`src/rtl/crp16_muldiv_if.sv`:
```
// Bundles the crp16_muldiv request/result handshake and its external ALU drive.
// The slave side is the unit; the master side is the controller together with the ALU.
interface crp16_muldiv_if;
   logic        start;
   logic        op;
   logic [15:0] a;
   logic [15:0] b;
   logic        busy;
   logic        done;
   logic [15:0] result_lo;
   logic [15:0] result_hi;
   logic        div_by_zero;
   logic [15:0] alu_x;
   logic [15:0] alu_y;
   logic [2:0]  alu_select;
   logic [15:0] alu_out;
   logic        alu_c;

   modport slave (
      input  start, op, a, b, alu_out, alu_c,
      output busy, done, result_lo, result_hi, div_by_zero,
             alu_x, alu_y, alu_select
   );

   modport master (
      output start, op, a, b, alu_out, alu_c,
      input  busy, done, result_lo, result_hi, div_by_zero,
             alu_x, alu_y, alu_select
   );
endinterface

```
`src/rtl/crp16_muldiv.sv`:
```
// Iterative 16x16 shift-add multiply and 16/16 restoring divide for CRP16.
// Each RUN cycle issues one add or subtract to an external combinational ALU.
module crp16_muldiv (
   input logic clock,
   input logic reset,
   crp16_muldiv_if.slave bus
);
   typedef enum logic [1:0] {IDLE, RUN, DONE} state_t;

   localparam logic [2:0] SEL_ADD = 3'b110;
   localparam logic [2:0] SEL_SUB = 3'b111;

   state_t      state, state_nx;
   logic [15:0] hi, lo, opnd;
   logic [3:0]  cnt;
   logic        is_div;
   logic        dbz;
   logic        accept;
   logic        zero_div;

   // One multiply iteration: conditionally take the ALU sum, then shift {sum, lo} right.
   function automatic logic [31:0] mul_step(input logic [15:0] h, input logic [15:0] l,
                                            input logic [15:0] sum_lo, input logic carry);
      logic [16:0] sum;
      sum = l[0] ? {carry, sum_lo} : {1'b0, h};
      return {sum, l[15:1]};
   endfunction

   // One restoring-divide iteration; bit 16 of the shifted remainder forces acceptance.
   function automatic logic [31:0] div_step(input logic [15:0] h, input logic [15:0] l,
                                            input logic [15:0] diff, input logic carry);
      logic [16:0] t;
      t = {h, l[15]};
      if (t[16] || carry)
         return {diff, l[14:0], 1'b1};
      return {t[15:0], l[14:0], 1'b0};
   endfunction

   assign accept   = bus.start && (state != RUN);
   assign zero_div = bus.op && (bus.b == 16'd0);

   always_ff @(posedge clock or posedge reset) begin
      if (reset)
         state <= IDLE;
      else
         state <= state_nx;
   end

   always_comb begin
      state_nx = state;
      case (state)
         IDLE, DONE: begin
            if (accept)
               state_nx = zero_div ? DONE : RUN;
            else if (state == DONE)
               state_nx = IDLE;
         end
         RUN: begin
            if (cnt == 4'd15)
               state_nx = DONE;
         end
         default: state_nx = IDLE;
      endcase
   end

   always_ff @(posedge clock or posedge reset) begin
      if (reset) begin
         hi     <= 16'd0;
         lo     <= 16'd0;
         opnd   <= 16'd0;
         cnt    <= 4'd0;
         is_div <= 1'b0;
         dbz    <= 1'b0;
      end else if (accept) begin
         opnd   <= bus.b;
         cnt    <= 4'd0;
         is_div <= bus.op;
         if (zero_div) begin
            hi  <= bus.a;
            lo  <= 16'hFFFF;
            dbz <= 1'b1;
         end else begin
            hi  <= 16'd0;
            lo  <= bus.a;
            dbz <= 1'b0;
         end
      end else if (state == RUN) begin
         if (is_div)
            {hi, lo} <= div_step(hi, lo, bus.alu_out, bus.alu_c);
         else
            {hi, lo} <= mul_step(hi, lo, bus.alu_out, bus.alu_c);
         cnt <= cnt + 4'd1;
      end
   end

   // ALU is parked at add-with-zeros whenever no iteration is in progress.
   always_comb begin
      bus.alu_x      = 16'd0;
      bus.alu_y      = 16'd0;
      bus.alu_select = SEL_ADD;
      if (state == RUN) begin
         bus.alu_y = opnd;
         if (is_div) begin
            bus.alu_x      = {hi[14:0], lo[15]};
            bus.alu_select = SEL_SUB;
         end else begin
            bus.alu_x = hi;
         end
      end
   end

   assign bus.busy        = (state == RUN);
   assign bus.done        = (state == DONE);
   assign bus.result_lo   = lo;
   assign bus.result_hi   = hi;
   assign bus.div_by_zero = dbz;
endmodule

```
`src/flat_wrapper.sv`:
```
// flat-port wrapper written by rule: the top's interface ports become plain ports
module crp16_muldiv_flat 
  (clock, reset, bus_start, bus_op, bus_a, bus_b, bus_alu_out, bus_alu_c, bus_busy, bus_done, bus_result_lo, bus_result_hi, bus_div_by_zero, bus_alu_x, bus_alu_y, bus_alu_select);
  crp16_muldiv_if bus_i ();
  input logic clock;
  input logic reset;
  input wire logic [$bits(bus_i.start)-1:0] bus_start;
  input wire logic [$bits(bus_i.op)-1:0] bus_op;
  input wire logic [$bits(bus_i.a)-1:0] bus_a;
  input wire logic [$bits(bus_i.b)-1:0] bus_b;
  input wire logic [$bits(bus_i.alu_out)-1:0] bus_alu_out;
  input wire logic [$bits(bus_i.alu_c)-1:0] bus_alu_c;
  output wire logic [$bits(bus_i.busy)-1:0] bus_busy;
  output wire logic [$bits(bus_i.done)-1:0] bus_done;
  output wire logic [$bits(bus_i.result_lo)-1:0] bus_result_lo;
  output wire logic [$bits(bus_i.result_hi)-1:0] bus_result_hi;
  output wire logic [$bits(bus_i.div_by_zero)-1:0] bus_div_by_zero;
  output wire logic [$bits(bus_i.alu_x)-1:0] bus_alu_x;
  output wire logic [$bits(bus_i.alu_y)-1:0] bus_alu_y;
  output wire logic [$bits(bus_i.alu_select)-1:0] bus_alu_select;
  assign bus_i.start = bus_start;
  assign bus_i.op = bus_op;
  assign bus_i.a = bus_a;
  assign bus_i.b = bus_b;
  assign bus_i.alu_out = bus_alu_out;
  assign bus_i.alu_c = bus_alu_c;
  assign bus_busy = bus_i.busy;
  assign bus_done = bus_i.done;
  assign bus_result_lo = bus_i.result_lo;
  assign bus_result_hi = bus_i.result_hi;
  assign bus_div_by_zero = bus_i.div_by_zero;
  assign bus_alu_x = bus_i.alu_x;
  assign bus_alu_y = bus_i.alu_y;
  assign bus_alu_select = bus_i.alu_select;
  crp16_muldiv u_core (.clock(clock), .reset(reset), .bus(bus_i));
endmodule
```
`config.mk`:
```
export PLATFORM = asap7
export DESIGN_NAME = crp16_muldiv_flat
export DESIGN_NICKNAME = d
export VERILOG_FILES = /design/src/rtl/crp16_muldiv_if.sv /design/src/rtl/crp16_muldiv.sv /design/src/flat_wrapper.sv
export SDC_FILE = /design/constraint.sdc
export NUM_CORES = 1
export LEC_CHECK = 0
export BUFFER_PORTS_ARGS = -buffer_cell BUFx2_ASAP7_75t_R
export CORE_MARGIN = 1
export CORE_UTILIZATION = 54
export CORNER = BC
export DETAILED_ROUTE_END_ITERATION = 16
export HOLD_SLACK_MARGIN = 2.0
export PLACE_DENSITY_LB_ADDON = 0.1
export SETUP_SLACK_MARGIN = 15.0
export SLEW_MARGIN = 25
export SYNTH_ARGS = -nofsm -noshare
export SYNTH_HDL_FRONTEND = slang
export SYNTH_SLANG_ARGS = --single-unit
```
`constraint.sdc`:
```
# times in ps, capacitances in fF
create_clock -name clock -period 270 [get_ports clock]
set_input_delay 27 -clock clock [delete_from_list [all_inputs] [get_ports clock]]
set_output_delay 27 -clock clock [all_outputs]
set_load 2 [all_outputs]
```
==> results.sh, run 1 <==
export IMPL_required_ps=243
export IMPL_grt_pass1_vias=4689
export IMPL_hold_class="primary input to flop"
export IMPL_rsz0062_at_grt="false"
export IMPL_crit_path_start="u_core.is_div"
export IMPL_fin_crit_sh_pct=91.2
export IMPL_drt_m2_wl_um=456
export IMPL_setup_slack_ps=23.7
export IMPL_worst_pin_slew_ps=137
export IMPL_start_util_pct=56.2
export IMPL_cp_end_kind="output port"
export IMPL_power_total_mw=2.51
export IMPL_ys_warn_count=1
export IMPL_setup_worst_path_start_class="flop"
export IMPL_clk_pin_slew_ps=40
export IMPL_preCtsSetupSlack_ps=42.3
export IMPL_synthArstFlopShare_pct=100
export IMPL_cts_inserted_buffers=5
export IMPL_wl_m3_um=687
export IMPL_clock_fmax_mhz=4060
export IMPL_r2r_start="u_core.state[0]"
export IMPL_grt_max_degree=57
export IMPL_hpwl_um=984
export IMPL_grt_ovfl_total=0
export IMPL_n_antenna_cell=0
export IMPL_ys_seq_area_share_pct=36.8
export IMPL_htreeDepth=2
export IMPL_vias=4958
export IMPL_viasPerCell=6.91
export IMPL_final_core_util_pct=70.9
export IMPL_clock_root_buffer="BUFx2"
export IMPL_powerDensity_nw_per_um2=34500
export IMPL_cellLeakagePower_nw=36.4
export IMPL_clockBufferDepth=2
export IMPL_fin_area_um2=72.7
export IMPL_hp_start="bus_a[6]"
export IMPL_place_gp_congestion=0.549
export IMPL_cts_sinks=56
export IMPL_critPathMaxFanout=46
export IMPL_cts_tree="done"
export IMPL_slew_violations=0
export IMPL_final_nets=696
export IMPL_ant_nets=0
export IMPL_worstPathArrival_ps=219
export IMPL_dr_wl_m4_um=163
export IMPL_place_area_um2=69.1
export IMPL_dieArea_um2=152
export IMPL_synth_distinct_cells=27
export IMPL_first_iter_violations=141
export IMPL_die_w_um=12.3
export IMPL_cts_setup_buffers=0
export IMPL_netlist_area_um2=57.6
export IMPL_finalSetupViolations=0
export IMPL_routed_wl_um=1390
export IMPL_hold_viol=0
export IMPL_maxCapViolCount=0
export IMPL_yosys_register_bits=56
export IMPL_dr_pass1_iters=4
export IMPL_syn_avg_cell_area_um2=0.128
export IMPL_yosys_most_used_dff="DFFASRHQNx1"
export IMPL_peakVddDrop_mv=10.5
export IMPL_fin_worst_skew_ps=5.62
export IMPL_timing_setup_tns_ps=0
export IMPL_outcome="finished, final reports clean"
export IMPL_io_pins=123
export IMPL_fp_row_count=37
export IMPL_routedWlPerCell_um=1.93
export IMPL_drive_above_1_share_pct=43.5
export IMPL_grt_pass1_wl_um=2200
export IMPL_critPathKind="flop to output port"
export IMPL_area_growth_pct=26.1
export IMPL_min_period_ps=246
export IMPL_track_usage_pct=10.9
export IMPL_die_height_um=12.3
export IMPL_syn_inst=452
export IMPL_final_common_cell="BUFx2"
export IMPL_insertion_delay_ps=46
export IMPL_coreArea_um2=102
export IMPL_drc_errors=0
export IMPL_n_fill_cell=577
export IMPL_final_cell_mix="159 x BUFx2, 61 x INVx1, 58 x TIEHIx1, 56 x DFFASRHQNx1, 40 x AO21x1"
export IMPL_slew_headroom_pct=57.2
export IMPL_io_buffer_count=120
## worst max-delay path, cell delays in order (launching register included)
cell and delay (ps):
DFFASRHQNx1 50, INVx1 13, BUFx4f 27, NAND2x1 11, OA211x2 30, BUFx2 16
## power breakdown
group	switching, mW	internal [mW]
registers	0.189	0.545
clock network	0.108	0.0581
logic	0.774	0.831
## cell families (layout without fill, tap and decap cells)
group | after synthesis | count (layout) | synth area share [%]
simple gates | 133 | 133 | 20.5
buf+inv | 101 | 236 | 9.94
other cells | 1 | 58 | 0.0759
compound gates | 161 | 161 | 32.7
flops | 56 | 56 | 36.8
## what timing repair did
item,CTS,global route
gates cloned,0,0
endpoints found under the setup margin,16,16
pin swaps,0,1
endpoints found under the hold margin,44,2
gates resized for setup,1,3
hold buffers,32,2
## cells in the mapped netlist, types with 7 or more instances
master | number | area, um^2
DFFASRHQNx1 | 56 | 21.2
OA21x2 | 38 | 3.88
NAND2x1 | 36 | 3.15
OR3x1 | 19 | 1.66
AND2x2 | 32 | 2.80
INVx1 | 62 | 2.71
AOI221x1 | 10 | 2.04
AO21x1 | 40 | 3.50
BUFx2 | 35 | 2.55
AO221x1 | 13 | 1.90
NOR2x1 | 30 | 2.62
OA211x2 | 32 | 3.73
AOI22x1 | 16 | 2.33
AND3x1 | 7 | 0.612
## layer usage
layer,up-vias,part of all wire [%],global-route usage (%)
M3,370,50,22.4
M1,1882,-,-
M7,-,0,0
M5,0,5.8,3.88
M6,0,0,0
M2,2626,33,24.4
M4,80,12,2.99
## state kept, by name (all words and copies together) (netlist names)
register,cells
u_core.bus.result_lo,16
u_core.state,2
u_core.bus.result_hi,16
u_core.is_div,1
u_core.opnd,16
u_core.bus.div_by_zero,1
u_core.cnt,4
## cell type report
cell class                 instances  area [um^2]  area share (%)
sequential                        56         21.2            29.2
tie                               58         2.54            3.49
clock buffer                       6        0.598           0.823
multi-input combinational        294         30.6            42.2
inverter                          62         2.74            3.77
tap                               74         2.16            2.97
clock inverter                     2        0.408           0.562
timing repair buffer             166         12.4            17.0
## worst paths after layout
check,to,slack (ps),cells after the start
worst max-delay path,bus_alu_x[0],24,5
worst min-delay path,u_core.bus.result_hi[6],3,4
worst max register to register,u_core.bus.result_lo[6],33,7
worst min register to register,u_core.state[1],50,1
max in group asynchronous,u_core.bus.result_hi[14],222,3
min in group asynchronous,u_core.opnd[7],10,3
## stage by stage
stage	instances	hold slack, ps
2_1_floorplan	509	30.1
3_3_place_gp	676	44.4
3_5_place_dp	676	44.5
4_1_cts	716	2.93
5_1_grt	718	2.12
6_report	718	3.46
Power figures use the tool's default switching activity.
==> inputs of run 2 (changes only) <==
Settings changed: CORE_MARGIN 1 to 0.75.
==> results.sh, run 2 (synthesis results as in run 1) <==
export IMPL_outcome="finished, final reports clean"
export IMPL_slowest_delay_ps=51
export IMPL_slowest_stage="DFFASRHQNx1"
export IMPL_rr_worst_depth=5
export IMPL_final_cells=722
export IMPL_track_usage_pct=11.8
export IMPL_grt_pass1_vias=4760
export IMPL_io_pins=123
export IMPL_finalSetupViolations=0
export IMPL_powerDensity_nw_per_um2=34600
export IMPL_hold_class="primary input to flop"
export IMPL_htreeDepth=2
export IMPL_drive_above_1_share_pct=43.8
export IMPL_min_period_ps=248
export IMPL_cpLargestDelayFamily="buffers and inverters"
export IMPL_place_gp_congestion=0.553
export IMPL_clkPwrFrac_pct=6.7
export IMPL_cts_sinks=56
export IMPL_worstPathArrival_ps=221
export IMPL_cts_tree="done"
export IMPL_grt_pass1_wl_um=2160
export IMPL_r2r_start="u_core.bus.result_hi[15]"
export IMPL_power_switching_mw=1.07
export IMPL_seqPwrFrac_pct=29.1
export IMPL_place_area_um2=69.3
export IMPL_worst_pin_slew_ps=139
export IMPL_vias=5016
export IMPL_clockBufferDepth=2
export IMPL_dieArea_um2=140
export IMPL_combPwrFrac_pct=64.2
export IMPL_drt_m2_wl_um=458
export IMPL_slew_violations=0
export IMPL_clk_pin_slew_ps=41
export IMPL_min_to="u_core.bus.result_hi[8]"
export IMPL_insertion_delay_ps=46
export IMPL_routedWlPerCell_um=1.90
export IMPL_hp_start="bus_a[8]"
export IMPL_setup_worst_path_start_class="flop"
export IMPL_required_ps=243
export IMPL_viasPerCell=6.95
export IMPL_die_w_um=11.8
export IMPL_n_antenna_cell=0
export IMPL_dp_cells=679
export IMPL_fp_row_count=38
export IMPL_drc_errors=0
export IMPL_cell_internal_pwr_mw=1.44
export IMPL_peakVddDrop_mv=12.7
export IMPL_timing_setup_tns_ps=0
export IMPL_crit_chain="INVx1 -> NAND2x2 -> INVx4 -> OA211x2 -> BUFx2"
export IMPL_power_total_mw=2.52
export IMPL_fin_worst_skew_ps=5.34
export IMPL_cp_end_kind="output port"
export IMPL_r2r_end="u_core.bus.result_hi[9]"
export IMPL_rsz0062_at_grt="false"
export IMPL_wl_m3_um=688
export IMPL_routed_wl_um=1370
export IMPL_io_buffer_count=120
export IMPL_coreArea_um2=106
export IMPL_rrSetupSlack_ps=60
export IMPL_dr_wl_m4_um=148
export IMPL_swShare_pct=42.7
export IMPL_cp_num_buf_inv=3
export IMPL_final_common_cell="BUFx2"
export IMPL_cellLeakagePower_nw=36.7
export IMPL_critPathKind="flop to output port"
export IMPL_first_iter_violations=179
export IMPL_clock_fmax_mhz=4030
export IMPL_dr_pass1_iters=4
export IMPL_area_growth_pct=26.3
export IMPL_hold_viol=0
export IMPL_maxCapViolCount=0
export IMPL_clock_root_buffer="BUFx2"
export IMPL_grt_ovfl_total=0
export IMPL_start_util_pct=54.5
export IMPL_ant_nets=0
export IMPL_cts_inserted_buffers=5
export IMPL_fin_area_um2=72.8
export IMPL_slew_headroom_pct=56.6
export IMPL_die_height_um=11.8
export IMPL_critPathMaxFanout=25
export IMPL_fin_crit_sh_pct=91.8
export IMPL_hold_path_depth=4
export IMPL_final_cell_mix="158 x BUFx2, 61 x INVx1, 58 x TIEHIx1, 56 x DFFASRHQNx1, 40 x AO21x1"
export IMPL_final_nets=698
export IMPL_hpwl_um=955
export IMPL_grt_max_degree=57
==> run 2: cell types whose count changed in the layout (fill, tap and decap cells not counted), sizes merged <==
cell     before  now
BUF         172  174
CKINVDC       1    0
INV          63   64
==> run 2: area by class of cell <==
cell class | count | area (um^2)
Fill cell | 601 | 33.0
Timing Repair Buffer | 168 | 12.6
Clock inverter | 2 | 0.204
Inverter | 62 | 2.76
Multi-Input combinational cell | 294 | 30.7
Sequential cell | 56 | 21.2
Clock buffer | 6 | 0.598
Tie cell | 58 | 2.54
Tap cell | 76 | 2.22
==> run 2: worst max path at each step <==
stage               cells past startpoint            end            start
floorplan                               5  bus_alu_x[10]    u_core.is_div
global placement                        5   bus_alu_x[9]  u_core.state[0]
detailed placement                      5  bus_alu_x[10]  u_core.state[0]
CTS                                     5  bus_alu_x[10]  u_core.state[0]
global route                            5  bus_alu_x[10]  u_core.state[0]
finish                                  5  bus_alu_x[10]  u_core.state[0]
==> run 2: through the flow <==
step / utilization, % / worst slack (ps) / hold slack, ps
3_3_place_gp: 65.5 / 28.1 / 44.2
4_1_cts: 68.6 / 19.9 / 3.83
3_5_place_dp: 65.5 / 21.6 / 44.4
6_report: 68.8 / 22.1 / 3.33
5_1_grt: 68.8 / 16.8 / 2.26
2_1_floorplan: - / 66.3 / 30.1
==> run 2: power groups by stage <==
| stage | clock (mW) | combinational (mW) | sequential (mW) |
|---|---|---|---|
| 6_report | 0.168 | 1.62 | 0.734 |
| 5_1_grt | 0.175 | 1.69 | 0.746 |
| 4_1_cts | 0.168 | 1.61 | 0.733 |
| 3_5_place_dp | 0 | 1.59 | 0.742 |
| 3_3_place_gp | 0 | 1.58 | 0.739 |
| 2_1_floorplan | 0 | 1.25 | 0.718 |
==> run 2: tightest hold or removal path: stages <==
cell,delay [ps]
BUFx2,11
BUFx2,14
NOR2x1,7
AOI221x1,8
==> run 2: layer usage <==
layer / share of wire [%] / up-vias / GRT usage, %
M6: 0 / 0 / 0
M3: 50 / 381 / 25.0
M7: 0 / - / 0
M1: - / 1886 / -
M2: 33 / 2664 / 26.3
M5: 5.3 / 0 / 3.50
M4: 11 / 85 / 2.85
==> run 2: timing repair <==
item	4_1_cts	5_1_grt
pin swaps	0	1
endpoints found under the hold margin	42	1
hold buffers	32	1
endpoints found under the setup margin	17	16
setup buffers	0	2
resized for setup	3	1
==> inputs of run 3 (changes only) <==
Settings changed: BUFFER_PORTS_ARGS -buffer_cell BUFx2_ASAP7_75t_R to unset, CORE_UTILIZATION 54 to 60, DONT_BUFFER_PORTS set to 1, GPL_ROUTABILITY_DRIVEN set to 0.
Clock period 270 ps to 305 ps, I/O delays scaled along.
==> results.sh, run 3 (synthesis results as in run 1) <==
export IMPL_slowest_stage="DFFASRHQNx1"
export IMPL_rrSetupSlack_ps=65
export IMPL_vias=4901
export IMPL_peakVddDrop_mv=8.74
export IMPL_r2r_start="u_core.state[0]"
export IMPL_cts_tree="done"
export IMPL_maxCapViolCount=0
export IMPL_drt_m2_wl_um=441
export IMPL_place_area_um2=60.3
export IMPL_die_height_um=11.3
export IMPL_grt_max_degree=57
export IMPL_drive_above_1_share_pct=36.5
export IMPL_slowest_delay_ps=51
export IMPL_clock_root_buffer="BUFx2"
export IMPL_timing_setup_tns_ps=0
export IMPL_insertion_delay_ps=46
export IMPL_critPathKind="flop to output port"
export IMPL_setup_worst_path_start_class="flop"
export IMPL_rr_worst_depth=7
export IMPL_powerDensity_nw_per_um2=31200
export IMPL_cpLargestDelayFamily="buffers and inverters"
export IMPL_clk_pin_slew_ps=38
export IMPL_routedWlPerCell_um=2.11
export IMPL_clockBufferDepth=2
export IMPL_min_period_ps=276
export IMPL_final_common_cell="BUFx2"
export IMPL_multi_input_area_um2=30.6
export IMPL_final_nets=627
export IMPL_worstPathArrival_ps=245
export IMPL_dr_pass1_iters=4
export IMPL_cp_num_buf_inv=3
export IMPL_n_fill_cell=533
export IMPL_min_to="u_core.bus.result_hi[14]"
export IMPL_worst_pin_slew_ps=155
export IMPL_holdWs_ps=3.41
export IMPL_slew_headroom_pct=51.5
export IMPL_n_antenna_cell=0
export IMPL_final_cell_mix="93 x BUFx2, 62 x INVx1, 58 x TIEHIx1, 56 x DFFASRHQNx1, 40 x AO21x1"
export IMPL_routed_wl_um=1370
export IMPL_crit_chain="INVx1 -> NAND2x1 -> INVx1 -> BUFx3 -> OA211x2"
export IMPL_critPathMaxFanout=37
export IMPL_io_buffer_count=0
export IMPL_htreeDepth=2
export IMPL_slew_violations=0
export IMPL_dr_wl_m4_um=179
export IMPL_drc_errors=0
export IMPL_coreArea_um2=95.0
export IMPL_fp_row_count=36
export IMPL_wl_m3_um=681
export IMPL_area_growth_pct=16.7
export IMPL_hpwl_um=880
export IMPL_cts_inserted_buffers=5
export IMPL_fin_worst_skew_ps=5.37
export IMPL_viasPerCell=7.57
export IMPL_cp_end_kind="output port"
export IMPL_finalSetupViolations=0
export IMPL_hold_class="primary input to flop"
export IMPL_hp_start="bus_alu_out[15]"
export IMPL_power_total_mw=2.10
export IMPL_die_w_um=11.3
export IMPL_seq_area_um2=21.2
export IMPL_r2r_end="u_core.bus.result_hi[7]"
export IMPL_fin_crit_sh_pct=90.4
export IMPL_hold_viol=0
export IMPL_rsz0062_at_grt="false"
export IMPL_outcome="finished, final reports clean"
export IMPL_grt_pass1_wl_um=2140
export IMPL_grt_ovfl_total=0
export IMPL_track_usage_pct=13.1
export IMPL_start_util_pct=60.7
export IMPL_required_ps=275
export IMPL_cellLeakagePower_nw=33.4
export IMPL_crit_top_cell="INVx1"
export IMPL_first_iter_violations=129
export IMPL_hold_path_depth=4
export IMPL_final_core_util_pct=70.8
export IMPL_io_pins=123
export IMPL_dieArea_um2=128
export IMPL_clock_fmax_mhz=3630
export IMPL_grt_pass1_vias=4571
export IMPL_cts_sinks=56
export IMPL_ant_nets=0
export IMPL_fin_area_um2=67.3
==> run 3: cell count changes in the layout (fill, tap and decap cells not counted), sizes merged <==
cell	delta
BUF	-71
==> run 3: routing by layer <==
layer  track usage (%)  vias to the layer above  share of wire (%)
M1                   -                     1744                  -
M2                29.2                     2625                 32
M3                28.2                      445                 50
M4                2.91                       87                 13
M5                3.19                        0                4.7
M6                   0                        0                  0
M7                   0                        -                  0
==> run 3: repair_timing <==
item	in CTS	in global routing
hold buffers	85	2
endpoints found under the hold margin	51	4
setup buffers	0	0
gates resized for setup	0	0
==> run 3: final cells by class <==
class,instances,area share (%)
Tap cell,72,3.12
Clock buffer,6,0.650
Inverter,62,4.03
Timing Repair Buffer,97,11.1
Tie cell,58,3.77
Multi-Input combinational cell,294,45.5
Sequential cell,56,31.6
Clock inverter,2,0.260
==> run 3: how the worst max path moves through the flow <==
stage	from	end	slack, ps	cells past startpoint
floorplan	u_core.is_div	bus_alu_x[10]	98	5
global placement	bus_b[14]	u_core.bus.result_lo[4]	89	5
detailed placement	bus_b[14]	u_core.bus.result_lo[3]	86	5
CTS	u_core.state[0]	bus_alu_x[4]	36	5
global route	u_core.state[0]	bus_alu_x[4]	20	5
finish	u_core.state[0]	bus_alu_x[2]	29	5
==> run 3: through the flow <==
step / setup WS (ps) / std cells
floorplan: 97.8 / 509
global placement: 89.3 / 552
detailed placement: 86.1 / 552
CTS: 35.5 / 645
global route: 20.5 / 647
finish: 29.4 / 647
==> run 3: worst min-delay path: stages <==
cell     delay [ps]
NOR2x1            4
AO21x1            9
AO21x1           13
AOI22x1           6
==> run 3: where the power goes <==
part           internal, mW  switching [mW]
logic                 0.664           0.660
registers             0.483           0.171
clock network        0.0320          0.0909
total                  1.18           0.921
